This design was run with a modified .lib file in place of the original IHP SG13G2 PDK's. Gate delays, capacitances and power were changed (see the excerpt below), so these are not the results of the original IHP SG13G2. The PDK's .lef, .gds and wire RC files are unchanged.

--- config.mk ---
export PLATFORM = ihp-sg13g2
export DESIGN_NAME = lc3_control_fsm
export DESIGN_NICKNAME = d
export VERILOG_FILES = /design/src/rtl/lc3_control_fsm.sv
export SDC_FILE = /design/constraint.sdc
export NUM_CORES = 1
export LEC_CHECK = 0
export ABC_AREA = 1
export BUFFER_PORTS_ARGS = -buffer_cell sg13g2_buf_2
export CAP_MARGIN = 30
export CORE_AREA = 20 20 83 86
export CTS_BUF_LIST = sg13g2_buf_8
export DETAILED_ROUTE_END_ITERATION = 12
export DIE_AREA = 0 0 103 106
export LIB_FILES = /design/modified/sg13g2_stdcell_typ_1p20V_25C.lib
export PLACE_DENSITY = 0.8
export RECOVER_POWER = 25
export SYNTH_ARGS = -nofsm -noshare
export SYNTH_HDL_FRONTEND = slang
export SYNTH_SLANG_ARGS = --single-unit
--- constraint.sdc ---
create_clock -name Clk -period 3.7 [get_ports Clk]
set_input_delay 0.185 -clock Clk [delete_from_list [all_inputs] [get_ports Clk]]
set_output_delay 0.185 -clock Clk [all_outputs]
set_load 0.05 [all_outputs]
--- src/rtl/lc3_control_fsm.sv ---
// rtl/lc3_control_fsm.sv - LC-3 Moore control FSM with programmable SRAM wait cycles
// Drives datapath load strobes, bus gates, mux selects, ALUK and memory strobes.
module lc3_control_fsm #(
    parameter int MEM_WAIT    = 2,
    parameter bit PAUSE_FETCH = 1'b0
) (
    input  logic       Clk,
    input  logic       Reset,
    input  logic       Run,
    input  logic       Continue,
    input  logic [3:0] Opcode,
    input  logic       IR_5,
    input  logic       IR_11,
    input  logic       BEN,
    output logic       LD_MAR,
    output logic       LD_MDR,
    output logic       LD_IR,
    output logic       LD_BEN,
    output logic       LD_CC,
    output logic       LD_REG,
    output logic       LD_PC,
    output logic       LD_LED,
    output logic       GatePC,
    output logic       GateMDR,
    output logic       GateALU,
    output logic       GateMARMUX,
    output logic       DRMUX,
    output logic       SR1MUX,
    output logic       SR2MUX,
    output logic       ADDR1MUX,
    output logic [1:0] PCMUX,
    output logic [1:0] ADDR2MUX,
    output logic [1:0] ALUK,
    output logic       Mem_OE,
    output logic       Mem_WE,
    output logic       MIO_EN
);

    typedef enum logic [4:0] {
        HALTED, S18, S33, S35, PAUSE_IR1, PAUSE_IR2, S32,
        S01, S05, S09, S00, S22, S12, S04, S21, S20,
        S06, S25, S27, S07, S23, S16, PAUSE1, PAUSE2
    } state_t;

    localparam logic [2:0] WAIT_LAST = 3'(MEM_WAIT);

    state_t     state;
    state_t     next_state;
    logic [2:0] wait_cnt;
    logic       in_wait;
    logic       wait_done;

    assign in_wait   = state inside {S33, S25, S16};
    assign wait_done = (wait_cnt == WAIT_LAST);
    assign MIO_EN    = ~Mem_OE;

    // Counter restarts at zero whenever a wait state is entered or left.
    always_ff @(posedge Clk) begin
        if (Reset) begin
            state    <= HALTED;
            wait_cnt <= 3'd0;
        end else begin
            state    <= next_state;
            wait_cnt <= (in_wait && next_state == state) ? wait_cnt + 3'd1 : 3'd0;
        end
    end

    always_comb begin
        next_state = state;
        LD_MAR     = 1'b0;
        LD_MDR     = 1'b0;
        LD_IR      = 1'b0;
        LD_BEN     = 1'b0;
        LD_CC      = 1'b0;
        LD_REG     = 1'b0;
        LD_PC      = 1'b0;
        LD_LED     = 1'b0;
        GatePC     = 1'b0;
        GateMDR    = 1'b0;
        GateALU    = 1'b0;
        GateMARMUX = 1'b0;
        DRMUX      = 1'b0;
        SR1MUX     = 1'b0;
        SR2MUX     = 1'b0;
        ADDR1MUX   = 1'b0;
        PCMUX      = 2'b00;
        ADDR2MUX   = 2'b00;
        ALUK       = 2'b00;
        Mem_OE     = 1'b1;
        Mem_WE     = 1'b1;

        case (state)
            HALTED: if (Run) next_state = S18;
            S18: begin
                GatePC     = 1'b1;
                LD_MAR     = 1'b1;
                LD_PC      = 1'b1;
                next_state = S33;
            end
            S33: begin
                Mem_OE = 1'b0;
                if (wait_done) begin
                    LD_MDR     = 1'b1;
                    next_state = S35;
                end
            end
            S35: begin
                GateMDR    = 1'b1;
                LD_IR      = 1'b1;
                next_state = PAUSE_FETCH ? PAUSE_IR1 : S32;
            end
            PAUSE_IR1: if (Continue) next_state = PAUSE_IR2;
            PAUSE_IR2: if (!Continue) next_state = S32;
            S32: begin
                LD_BEN = 1'b1;
                case (Opcode)
                    4'b0001: next_state = S01;
                    4'b0101: next_state = S05;
                    4'b1001: next_state = S09;
                    4'b0000: next_state = S00;
                    4'b1100: next_state = S12;
                    4'b0100: next_state = S04;
                    4'b0110: next_state = S06;
                    4'b0111: next_state = S07;
                    4'b1101: next_state = PAUSE1;
                    default: next_state = S18;
                endcase
            end
            S01, S05: begin
                SR1MUX     = 1'b1;
                SR2MUX     = IR_5;
                ALUK       = (state == S05) ? 2'b01 : 2'b00;
                GateALU    = 1'b1;
                LD_REG     = 1'b1;
                LD_CC      = 1'b1;
                next_state = S18;
            end
            S09: begin
                SR1MUX     = 1'b1;
                ALUK       = 2'b10;
                GateALU    = 1'b1;
                LD_REG     = 1'b1;
                LD_CC      = 1'b1;
                next_state = S18;
            end
            S00: next_state = BEN ? S22 : S18;
            S22: begin
                ADDR2MUX   = 2'b01;
                PCMUX      = 2'b10;
                LD_PC      = 1'b1;
                next_state = S18;
            end
            S12: begin
                SR1MUX     = 1'b1;
                ALUK       = 2'b11;
                GateALU    = 1'b1;
                PCMUX      = 2'b01;
                LD_PC      = 1'b1;
                next_state = S18;
            end
            S04: begin
                GatePC     = 1'b1;
                DRMUX      = 1'b1;
                LD_REG     = 1'b1;
                next_state = IR_11 ? S21 : S20;
            end
            S21: begin
                PCMUX      = 2'b10;
                LD_PC      = 1'b1;
                next_state = S18;
            end
            S20: begin
                SR1MUX     = 1'b1;
                ADDR1MUX   = 1'b1;
                ADDR2MUX   = 2'b11;
                PCMUX      = 2'b10;
                LD_PC      = 1'b1;
                next_state = S18;
            end
            // Base+offset6 address computation shared by LDR and STR.
            S06, S07: begin
                SR1MUX     = 1'b1;
                ADDR1MUX   = 1'b1;
                ADDR2MUX   = 2'b10;
                GateMARMUX = 1'b1;
                LD_MAR     = 1'b1;
                next_state = (state == S06) ? S25 : S23;
            end
            S25: begin
                Mem_OE = 1'b0;
                if (wait_done) begin
                    LD_MDR     = 1'b1;
                    next_state = S27;
                end
            end
            S27: begin
                GateMDR    = 1'b1;
                LD_REG     = 1'b1;
                LD_CC      = 1'b1;
                next_state = S18;
            end
            S23: begin
                ALUK       = 2'b11;
                GateALU    = 1'b1;
                LD_MDR     = 1'b1;
                next_state = S16;
            end
            S16: begin
                Mem_WE = 1'b0;
                if (wait_done) next_state = S18;
            end
            PAUSE1: begin
                LD_LED = 1'b1;
                if (Continue) next_state = PAUSE2;
            end
            PAUSE2: begin
                LD_LED = 1'b1;
                if (!Continue) next_state = S18;
            end
            default: next_state = HALTED;
        endcase
    end

endmodule

--- ihp-sg13g2_excerpts/config.mk ---
# Some lines of ihp-sg13g2/config.mk
# The design's config.mk overrides what is set with ?=.
export DONT_USE_CELLS += \
sg13g2_lgcp_1 \
sg13g2_sighold \
sg13g2_slgcp_1 \
sg13g2_dfrbp_2
export IO_PLACER_V ?= Metal2
export IO_PLACER_H ?= Metal3
export MIN_ROUTING_LAYER    ?= Metal2
export MAX_ROUTING_LAYER    ?= Metal5
--- ihp-sg13g2_excerpts/tech.lef ---
# Some lines of ihp-sg13g2/lef/sg13g2_tech.lef
LAYER Metal1
  TYPE ROUTING ;
  DIRECTION HORIZONTAL ;
  PITCH 0.42 ;
  WIDTH 0.16 ;
END Metal1
LAYER Metal2
  TYPE ROUTING ;
  DIRECTION VERTICAL ;
  PITCH 0.48 ;
  WIDTH 0.20 ;
END Metal2
LAYER Metal3
  TYPE ROUTING ;
  DIRECTION HORIZONTAL ;
  PITCH 0.42 ;
  WIDTH 0.20 ;
END Metal3
LAYER Metal4
  TYPE ROUTING ;
  DIRECTION VERTICAL ;
  PITCH 0.48 ;
  WIDTH 0.20 ;
END Metal4
LAYER Metal5
  TYPE ROUTING ;
  DIRECTION HORIZONTAL ;
  PITCH 0.42 ;
  WIDTH 0.20 ;
END Metal5
# Some lines of ihp-sg13g2/lef/sg13g2_stdcell.lef
SITE CoreSite
  CLASS CORE ;
  SIZE 0.48 BY 3.78 ;
END CoreSite
--- ihp-sg13g2_excerpts/setRC.tcl ---
# Some lines of ihp-sg13g2/setRC.tcl
# kohm/um and pF/um, for estimates until the routed wires are extracted.
set_layer_rc -layer Metal2 -resistance 2.53519E-03 -capacitance 1.69121E-04
set_layer_rc -layer Metal3 -resistance 1.54329E-03 -capacitance 1.82832E-04
set_layer_rc -layer Metal4 -resistance 6.31424E-04 -capacitance 1.66454E-04
set_layer_rc -layer Metal5 -resistance 6.84051E-04 -capacitance 8.57431E-05
set_wire_rc -signal -resistance 2.07259E-03 -capacitance 1.73072E-04
set_wire_rc -clock -resistance 2.48603E-03 -capacitance 1.44812E-04
--- ihp-sg13g2_excerpts/modified/cells.lib ---
/* modified .lib (not the original values) */
/* An excerpt, not the whole library; the values are the modified ones that the flow read. It holds,
   for a selection of cell families, the type with the most instances after synthesis. Some cells of
   the worst setup path after synthesis are included. Delay tables are given for some arcs of that
   path, cut to the rows and columns near its slews and loads. Where several tables fit an arc's
   edges, the slowest sets its delay; tables that set no delay on this path are left out. The other
   tables are samples, cut to their first index points. Other cells, attributes and tables are
   omitted. */
/* /design/modified/sg13g2_stdcell_typ_1p20V_25C.lib (modified) */
library (sg13g2_stdcell_typ_1p20V_25C) {
  delay_model : table_lookup;
  capacitive_load_unit (1,pf);
  leakage_power_unit : "1pW";
  time_unit : "1ns";
  voltage_unit : "1V";
  input_threshold_pct_fall : 50;
  input_threshold_pct_rise : 50;
  nom_voltage : 1.2;
  output_threshold_pct_fall : 50;
  output_threshold_pct_rise : 50;
  slew_lower_threshold_pct_fall : 20;
  slew_lower_threshold_pct_rise : 20;
  slew_upper_threshold_pct_fall : 80;
  slew_upper_threshold_pct_rise : 80;
  power_lut_template (POWER_7x7ds1) {
    variable_1 : input_transition_time;
    variable_2 : total_output_net_capacitance;
  }
  lu_table_template (TIMING_DELAY_7x7ds1) {
    variable_1 : input_net_transition;
    variable_2 : total_output_net_capacitance;
  }
  power_lut_template (passive_POWER_7x1ds1) {
    variable_1 : input_transition_time;
  }
  cell (sg13g2_a21oi_1) {
    area : 9.072;
    cell_leakage_power : 159.123;
    pin (Y) {
      direction : "output";
      function : "!((A1*A2)+B1)";
      timing () {
        related_pin : "B1";
        timing_sense : negative_unate;
        timing_type : combinational;
        when : "(A1 * !A2)";
        cell_fall (TIMING_DELAY_7x7ds1) {
          index_1 ("0.3294, 0.6408, 1.263");
          index_2 ("0.001, 0.0234, 0.039");
          values ( \
            "0.10514, 0.308066, 0.392549", \
            "0.134544, 0.421087, 0.536355", \
            "0.170799, 0.577326, 0.742595" \
          );
        }
      }
    }
    pin (A1) {
      direction : "input";
      capacitance : 0.00271253;
      rise_capacitance : 0.00268733;
      fall_capacitance : 0.00273773;
    }
    pin (A2) {
      direction : "input";
      capacitance : 0.00274454;
      rise_capacitance : 0.00278624;
      fall_capacitance : 0.00270284;
    }
    pin (B1) {
      direction : "input";
      capacitance : 0.00259046;
      rise_capacitance : 0.00265392;
      fall_capacitance : 0.00252701;
    }
  }
  cell (sg13g2_and2_1) {
    area : 9.072;
    cell_leakage_power : 242.194;
    pin (X) {
      direction : "output";
      function : "(A*B)";
      timing () {
        related_pin : "A";
        timing_sense : positive_unate;
        timing_type : combinational;
        cell_rise (TIMING_DELAY_7x7ds1) {
          index_1 ("0.0186, 0.0966, 0.174");
          index_2 ("0.001, 0.0234, 0.039");
          values ( \
            "0.0596677, 0.121574, 0.160907", \
            "0.0886385, 0.151421, 0.190685", \
            "0.10765, 0.171176, 0.210643" \
          );
        }
      }
      internal_power () {
        related_pin : "B";
        rise_power (POWER_7x7ds1) {
          index_1 ("0.0186, 0.0966, 0.174");
          index_2 ("0.001, 0.0234");
          values ( \
            "0.00842306, 0.00885688", \
            "0.00815731, 0.00854567", \
            "0.0081089, 0.00843263" \
          );
        }
      }
    }
    pin (A) {
      direction : "input";
      capacitance : 0.00279682;
      rise_capacitance : 0.00279881;
      fall_capacitance : 0.00279481;
    }
    pin (B) {
      direction : "input";
      capacitance : 0.00278973;
      rise_capacitance : 0.00284845;
      fall_capacitance : 0.00273101;
    }
  }
  cell (sg13g2_buf_1) {
    area : 7.2576;
    cell_leakage_power : 98.1821;
    pin (X) {
      direction : "output";
      function : "A";
      timing () {
        related_pin : "A";
        timing_sense : positive_unate;
        timing_type : combinational;
        cell_rise (TIMING_DELAY_7x7ds1) {
          index_1 ("0.3294, 0.6408");
          index_2 ("0.039, 0.0648");
          values ( \
            "0.224029, 0.289195", \
            "0.265826, 0.33091" \
          );
        }
      }
    }
    pin (A) {
      direction : "input";
      capacitance : 0.00262553;
      rise_capacitance : 0.00265957;
      fall_capacitance : 0.0025915;
    }
  }
  cell (sg13g2_dfrbpq_1) {
    area : 48.9888;
    cell_leakage_power : 929.139;
    pin (Q) {
      direction : "output";
      function : "IQ";
      timing () {
        related_pin : "CLK";
        timing_sense : non_unate;
        timing_type : rising_edge;
        cell_rise (TIMING_DELAY_7x7ds1) {
          index_1 ("0.0186, 0.0966");
          index_2 ("0.0234, 0.039, 0.0648");
          values ( \
            "0.223772, 0.267521, 0.340109", \
            "0.262299, 0.306165, 0.378392" \
          );
        }
      }
    }
    pin (CLK) {
      direction : "input";
      capacitance : 0.00265889;
      rise_capacitance : 0.00285058;
      fall_capacitance : 0.00243526;
      internal_power () {
        rise_power (passive_POWER_7x1ds1) {
          index_1 ("0.0186, 0.0966, 0.174");
          values ( \
            "0.00927931, 0.00895482, 0.008977" \
          );
        }
      }
    }
    pin (D) {
      direction : "input";
      capacitance : 0.00136284;
      rise_capacitance : 0.00135315;
      fall_capacitance : 0.00137253;
    }
    pin (RESET_B) {
      direction : "input";
      capacitance : 0.00488319;
      rise_capacitance : 0.00489273;
      fall_capacitance : 0.00487524;
    }
    ff (IQ,IQN) {
      clear : "RESET_B'";
      clocked_on : "CLK";
      next_state : "D";
    }
  }
  cell (sg13g2_inv_1) {
    area : 5.4432;
    cell_leakage_power : 76.2339;
    pin (Y) {
      direction : "output";
      function : "!(A)";
      timing () {
        related_pin : "A";
        timing_sense : negative_unate;
        timing_type : combinational;
        cell_rise (TIMING_DELAY_7x7ds1) {
          index_1 ("0.0966, 0.174, 0.3294, 0.6408");
          index_2 ("0.0234, 0.039, 0.0648");
          values ( \
            "0.210175, 0.284364, 0.402519", \
            "0.265699, 0.348541, 0.471822", \
            "0.351594, 0.456083, 0.599447", \
            "0.476337, 0.617214, 0.804627" \
          );
        }
        cell_fall (TIMING_DELAY_7x7ds1) {
          index_1 ("0.0186, 0.0966");
          index_2 ("0.001, 0.0234");
          values ( \
            "0.0328083, 0.119045", \
            "0.0654789, 0.194452" \
          );
        }
      }
    }
    pin (A) {
      direction : "input";
      capacitance : 0.0030395;
      rise_capacitance : 0.00309435;
      fall_capacitance : 0.00298465;
    }
  }
  cell (sg13g2_nand2_1) {
    area : 7.2576;
    cell_leakage_power : 103.182;
    pin (Y) {
      direction : "output";
      function : "!(A*B)";
      internal_power () {
        related_pin : "B";
        rise_power (POWER_7x7ds1) {
          index_1 ("0.0186, 0.0966, 0.174");
          index_2 ("0.001, 0.0234, 0.039");
          values ( \
            "0.00163043, 0.00175375, 0.00173312", \
            "0.00150292, 0.00163996, 0.00164431", \
            "0.00160016, 0.00158842, 0.00161944" \
          );
        }
      }
    }
    pin (A) {
      direction : "input";
      capacitance : 0.00291479;
      rise_capacitance : 0.00295692;
      fall_capacitance : 0.00287266;
    }
    pin (B) {
      direction : "input";
      capacitance : 0.0030079;
      rise_capacitance : 0.00312699;
      fall_capacitance : 0.0028888;
    }
  }
  cell (sg13g2_nand2_2) {
    area : 10.8864;
    pin (Y) {
      direction : "output";
      function : "!(A*B)";
      timing () {
        related_pin : "A";
        timing_sense : negative_unate;
        timing_type : combinational;
        cell_rise (TIMING_DELAY_7x7ds1) {
          index_1 ("0.0186, 0.0966");
          index_2 ("0.001, 0.0468");
          values ( \
            "0.0220804, 0.0936285", \
            "0.0420897, 0.1397" \
          );
        }
      }
    }
    pin (A) {
      direction : "input";
      capacitance : 0.00564754;
      rise_capacitance : 0.00574106;
      fall_capacitance : 0.00555402;
    }
    pin (B) {
      direction : "input";
      capacitance : 0.00577026;
      rise_capacitance : 0.00601183;
      fall_capacitance : 0.00552869;
    }
  }
  cell (sg13g2_nor2_1) {
    area : 7.2576;
    cell_leakage_power : 83.7527;
    pin (Y) {
      direction : "output";
      function : "!(A+B)";
    }
    pin (A) {
      direction : "input";
      capacitance : 0.00249336;
      rise_capacitance : 0.00246999;
      fall_capacitance : 0.00251673;
    }
    pin (B) {
      direction : "input";
      capacitance : 0.00239363;
      rise_capacitance : 0.00245407;
      fall_capacitance : 0.00233318;
    }
  }
  cell (sg13g2_nor4_2) {
    area : 21.7728;
    pin (Y) {
      direction : "output";
      function : "!(A+B+C+D)";
      timing () {
        related_pin : "D";
        timing_sense : negative_unate;
        timing_type : combinational;
        cell_rise (TIMING_DELAY_7x7ds1) {
          index_1 ("0.0186, 0.0966, 0.174");
          index_2 ("0.0468, 0.078");
          values ( \
            "0.584652, 0.902355", \
            "0.628713, 0.947644", \
            "0.675678, 0.994299" \
          );
        }
      }
    }
    pin (A) {
      direction : "input";
      capacitance : 0.00472228;
      rise_capacitance : 0.00466773;
      fall_capacitance : 0.00477683;
    }
    pin (B) {
      direction : "input";
      capacitance : 0.00468807;
      rise_capacitance : 0.00467384;
      fall_capacitance : 0.00470229;
    }
    pin (C) {
      direction : "input";
      capacitance : 0.00465109;
      rise_capacitance : 0.00467412;
      fall_capacitance : 0.00462806;
    }
    pin (D) {
      direction : "input";
      capacitance : 0.00453786;
      rise_capacitance : 0.00468932;
      fall_capacitance : 0.00438639;
    }
  }
  cell (sg13g2_o21ai_1) {
    area : 9.072;
    cell_leakage_power : 117.775;
    pin (Y) {
      direction : "output";
      function : "!((A1+A2)*B1)";
      timing () {
        related_pin : "A1";
        timing_sense : negative_unate;
        timing_type : combinational;
        cell_rise (TIMING_DELAY_7x7ds1) {
          index_1 ("0.0186, 0.0966");
          index_2 ("0.001, 0.0234, 0.039");
          values ( \
            "0.100931, 0.337677, 0.499786", \
            "0.143976, 0.386608, 0.549145" \
          );
        }
      }
    }
    pin (A1) {
      direction : "input";
      capacitance : 0.00374242;
      rise_capacitance : 0.00384524;
      fall_capacitance : 0.0036396;
    }
    pin (A2) {
      direction : "input";
      capacitance : 0.00370807;
      rise_capacitance : 0.00391557;
      fall_capacitance : 0.00350056;
    }
    pin (B1) {
      direction : "input";
      capacitance : 0.00356269;
      rise_capacitance : 0.00366258;
      fall_capacitance : 0.0034628;
    }
  }
  cell (sg13g2_tiehi) {
    area : 7.2576;
    cell_leakage_power : 47.6142;
    pin (L_HI) {
      direction : "output";
      function : "1";
    }
  }
  cell (sg13g2_xnor2_1) {
    area : 14.5152;
    cell_leakage_power : 185.029;
    pin (Y) {
      direction : "output";
      function : "!(A^B)";
      timing () {
        related_pin : "A";
        timing_sense : non_unate;
        timing_type : combinational;
        cell_rise (TIMING_DELAY_7x7ds1) {
          index_1 ("0.0186, 0.0966");
          index_2 ("0.001, 0.0234, 0.039");
          values ( \
            "0.0777864, 0.266573, 0.395176", \
            "0.117171, 0.312574, 0.441697" \
          );
        }
      }
    }
    pin (A) {
      direction : "input";
      capacitance : 0.00635262;
      rise_capacitance : 0.00639013;
      fall_capacitance : 0.00631512;
    }
    pin (B) {
      direction : "input";
      capacitance : 0.00574979;
      rise_capacitance : 0.00577386;
      fall_capacitance : 0.00572572;
    }
  }
}
# results with the modified .lib
**Word-level counts from Yosys, hierarchy flattened**

Memory sizes are Yosys's and may differ from the RTL's.
Index checks and enable logic that the tools add are counted.

- Memory bits (read-only): 80
- Bits in registers: 8
- Memories: 1

- Bitwise logic cells: 1
- Add/sub/neg operators: 1
- Equality and inequality tests: 25
- Reductions and logical operators: 20
- Multiplexer cells: 35

Memory list:

| memory | words | bits a word | read ports | clocked after Yosys merged registers in | wr ports | RTL line | RTL |
|---|---|---|---|---|---|---|---|
| (name not given) | 16 | 5 | 1 | 0 | 0 | 116 | `case (Opcode)` |

Operator list:

| operator | number |
|---|---|
| $pmux W5 S16 | 1 |
| $eq A5 B4 Y1 const B | 8 |
| $eq A5 B5 Y1 const B | 8 |
| $mux W5 | 8 |
| $eq A5 B3 Y1 const B | 4 |
| $mux W1 | 20 |
| $reduce_or A2 Y1 | 8 |
| $reduce_or A5 Y1 | 3 |
| $pmux W2 S3 | 2 |
| $eq A5 B2 Y1 const B | 2 |
| $reduce_or A3 Y1 | 3 |
| $reduce_or A8 Y1 | 1 |
| $reduce_or A7 Y1 | 1 |
| $eq A5 B1 Y1 const B | 1 |
| $eq A5 B5 Y1 | 1 |
| $logic_not A5 Y1 | 1 |
| $mux W4 | 1 |
| $pmux W2 S2 | 1 |
| $reduce_or A4 Y1 | 1 |
| $add A3 B1 Y3 const B | 1 |
| $eq A3 B2 Y1 const B | 1 |
| $mux W3 | 1 |
| $reduce_bool A3 Y1 | 1 |
| $pmux W1 S2 | 1 |
| 2 further kinds | 2 |

**Longest topological paths before layout**

- Depth in word-level cells: 7
- Gate-level depth with buffers: 12
- Gate-level depth less buffers: 12

**Worst setup path after synthesis**

OpenSTA, ideal clock, no wires.

- Kind: register to output
- From: register state[0]
- To: output port ADDR2MUX[1]
- Arrival time: 2.158 ns
- Buffers on the path: 1
- Stages on the path, launching flop included: 8
- Required time: 3.515 ns
- Path slack: 1.357 ns
- Cell sequence: dfrbpq_1 inv_8 nand2_2 inv_1 nor4_2 a21oi_1 inv_1 buf_1

- Cells in the longest elaborated chain, start to end: 3

Ends and longest elaborated chain:

| item | RTL line | RTL |
|---|---|---|
| start, declared | 47 | `state_t state;` |
| start signal, assigned | 63 | `state <= next_state;` |
| $eq A5 B5 Y1 | 92 | `case (state)` |
| $reduce_or A2 Y1 | 92 |  |
| $pmux W2 S3 * | 92 |  |
| end, declared | 32 | `output logic [1:0] ADDR2MUX,` |

Mark *: on every way between the ends. The rest lies on a longest branch, timed or not.

**Final worst setup path**

- From: register state[4]
- To: output port ALUK[0]

- Cells in the longest elaborated chain, start to end: 3

Ends and longest elaborated chain:

| item | RTL line | RTL |
|---|---|---|
| $eq A5 B4 Y1, or another cell as far along | 92, 132 |  |
| $mux W1, or another cell as far along | 132 | `ALUK = (state == S05) ? 2'b01 : 2'b00;` |
| $pmux W2 S3 * | 92 |  |
| end, declared | 33 | `output logic [1:0] ALUK,` |

Marks and branches as above.

**The excerpt's cells in the synthesized netlist**

Cells by type:

| cell type | number | area (µm²) |
|---|---|---|
| nand2_1 | 29 | 210.5 |
| and2_1 | 13 | 117.9 |
| inv_1 | 13 | 70.8 |
| a21oi_1 | 12 | 108.9 |
| nor2_1 | 11 | 79.8 |
| nand2_2 | 10 | 108.9 |
| dfrbpq_1 | 8 | 391.9 |
| o21ai_1 | 4 | 36.3 |
| nor4_2 | 1 | 21.8 |
| xnor2_1 | 1 | 14.5 |
| buf_1 | 1 | 7.3 |
| tiehi | 1 | 7.3 |
| other types (13) | 59 | 616.9 |
| all cells | 163 | 1792.6 |

**Cell delays on the worst setup path before layout**

OpenSTA, ideal clock, no wires.

- Kind: register to output
- Clock arrival at the launching flip-flop: 0.0000 ns

Arc by arc:

| cell type | timing arc | edges | input slew (ns) | output load (pF) | cell delay (ns) | arrival at the output (ns) |
|---|---|---|---|---|---|---|
| dfrbpq_1 | CLK->Q | rise->rise | 0.0000 | 0.0438 | 0.2717 | 0.2717 |
| inv_8 | A->Y | rise->fall | 0.1865 | 0.0260 | 0.0910 | 0.3627 |
| nand2_2 | A->Y | fall->rise | 0.0676 | 0.0106 | 0.0530 | 0.4157 |
| inv_1 | A->Y | rise->fall | 0.0561 | 0.0102 | 0.0922 | 0.5079 |
| nor4_2 | D->Y | fall->rise | 0.0722 | 0.0550 | 0.6981 | 1.2060 |
| a21oi_1 | B1->Y | rise->fall | 0.8779 | 0.0059 | 0.2204 | 1.4264 |
| inv_1 | A->Y | fall->rise | 0.2464 | 0.0527 | 0.4688 | 1.8953 |
| buf_1 | A->X | rise->rise | 0.4115 | 0.0500 | 0.2628 | 2.1581 |

- Arrival time: 2.1581 ns
- Required time: 3.5150 ns
- Path slack: 1.3569 ns

# results with the modified .lib
==> impl_metrics.tcl <==
set metrics [dict create \
    status "complete, no violations" \
    worst_pin_slew_ps 433 \
    setup_viol 0 \
    wl_per_cell_um 22.6 \
    hold_viol_final 0 \
    max_slew_margin_pct 82.7 \
    vias_per_cell 6.06 \
    vias 1260 \
    cts-resized-gates 0 \
    grt_overflow 0 \
    syn_to_final_growth_pct 23.3 \
    hold_path_depth 2 \
    p_leak_uw 0.102 \
    path_max_fanout 6 \
    period_needed_ps 1770 \
    port-buffer-count 35 \
    powerDensity_mw_per_mm2 107 \
    drt-total-wl_um 4710 \
    final_util_pct 58.6 \
    die_height_um 106 \
    critPathArrivalTime_ps 1590 \
    postRouteAntennaNets 0 \
    fin_nets 221 \
    drt-initial-drc-count 139 \
    yosys.area.top_type "dfrbpq_1" \
    gp_congestion 0.577 \
    antenna_found_initial 0 \
    finalCritPeriodShare_pct 47.9 \
    wl_metal3_um 2280 \
    placementRows 16 \
    clockBufferDepth 2 \
    worstSetupPathType "reg -> out" \
    path_cells "inv_4, buf_1, nor2_1, nand2_1, o21ai_1, buf_2" \
    ys.flop_type "dfrbpq_1" \
    yosysTopAreaCellShare_pct 21.9 \
    place_worst_setup_slack_ps 2160 \
    drv_slew 0 \
    hold_buffers 0 \
    cts_setup_buffers 0 \
    cts_tree "done" \
    fin_skew_ps 0.378 \
    drc 0 \
    rsz0062_at_grt "no" \
    cp-start-kind "flop" \
    holdWs_ps 232 \
    synth.distinct_cells 25 \
    min_path_type "in -> reg" \
    wl_metal2_um 2180 \
    grt_pass1_wl_um 7730 \
    critical-path-top-delay-family "simple AND/OR/NAND/NOR gates" \
    worst_path_largest_cell_delay_ps 360 \
    synth_common_cells "nand2_1, nand3_1, and2_1, inv_1, a21oi_1" \
    crit_cells 6 \
    die_w_um 103 \
    dp_hpwl_um 4000 \
    firstDrtPassIters 4 \
    r2r_cells 8 \
    grt_usage_pct 6.30 \
    endpoint_kind "output port" \
    fanout_violations 0 \
    cts.htree.levels 1 \
    critical_path.slowest_cell "nor2_1" \
    antenna_cells 0 \
    timing.fmax_ghz 0.565 \
    start_util_pct 47.5 \
    crit_buf_inv 3 \
    drive_gt1_share_pct 29.3 \
    grt_max_degree 9 \
    synth.avg_cell_area_um2 11.0 \
    synthesis.instances 163 \
    fin_ws_ps 1930 \
    pin_count 36 \
    cts_buffers 3 \
    die_area_mm2 0.0109 \
    grt_pass1_vias 1216 \
    path_clk_slew_ps 20 \
    synth_seq_cells 8 \
    synthesis.area_mm2 0.00179 \
    cp_data_required_time_ps 3510 \
    peakVddDrop_uv 858 \
    drv_cap 0 \
    clk_latency_ps 110 \
    cts_root_buf "buf_8" \
    tapCellCount 0 \
    ys.warnings.count 1 \
    synth_area_leaders "dfrbpq_1, nand2_1, nand3_1, and2_1, nand2_2" \
    finalSetupTns_ps 0 \
    yosysMostFrequentCell "nand2_1" \
    cts.sinks 8 \
    coreArea_mm2 0.00377 \
    ys_seq_area_share_pct 21.9 \
    metal4_length_um 251 \
]
sequential cells by signal (all words and copies together) (netlist names):
signal,count
state,5
wait_cnt,3
power breakdown:
part	switching [uW]	internal, uW
clock	22.4	51.2
sequential	4.62	102
combinational	39.2	17.2
cells in the final DEF (no fill, tap or decap), types with 8 or more instances in the layout:
master    instances
inv_1            14
tiehi             8
nor2_1           14
dfrbpq_1          8
nand2_1          30
nand3_1          18
and2_1           13
buf_2            32
a21oi_1          12
nand2_2           9
worst paths after layout:
path                                  start           to  slack (ps)
worst min-delay path                  Reset     state[1]         230
worst max register to register     state[4]  wait_cnt[0]        2020
worst max-delay path               state[4]      ALUK[0]        1930
worst min register to register  wait_cnt[0]  wait_cnt[1]         410
logic make-up (layout without fill, tap and decap cells):
family	count (synthesis)	in the layout	synth area share [%]
compound gates	18	18	9.51
xor+xnor	2	2	1.62
buf+inv	22	60	8.60
flops	8	8	21.9
other cells	1	8	0.405
simple gates	112	112	58.0
per-layer routing:
layer / track usage, % / vias to the layer above / share of wire (%)
Metal1: - / 625 / -
Metal2: 16.4 / 579 / 46
Metal3: 9.64 / 56 / 48
Metal4: 0.230 / 0 / 5.3
Metal5: 0 / - / 0
stage by stage:
step                      cells  instance area, um2  power (uW)
after floorplan             170                1840         147
after global placement      205                2160         163
after detailed placement    205                2160         164
after CTS                   208                2230         239
after global routing        208                2210         248
final                       208                2210         237
layout make-up:
class	instances	area (um2)
inverters	21	145
clock buffers	3	70.8
fillers	237	1560
multi-input cells	132	1220
tie cells	8	58.1
repair buffers	36	319
flip-flops and latches	8	392
Power figures use the tool's default switching activity.
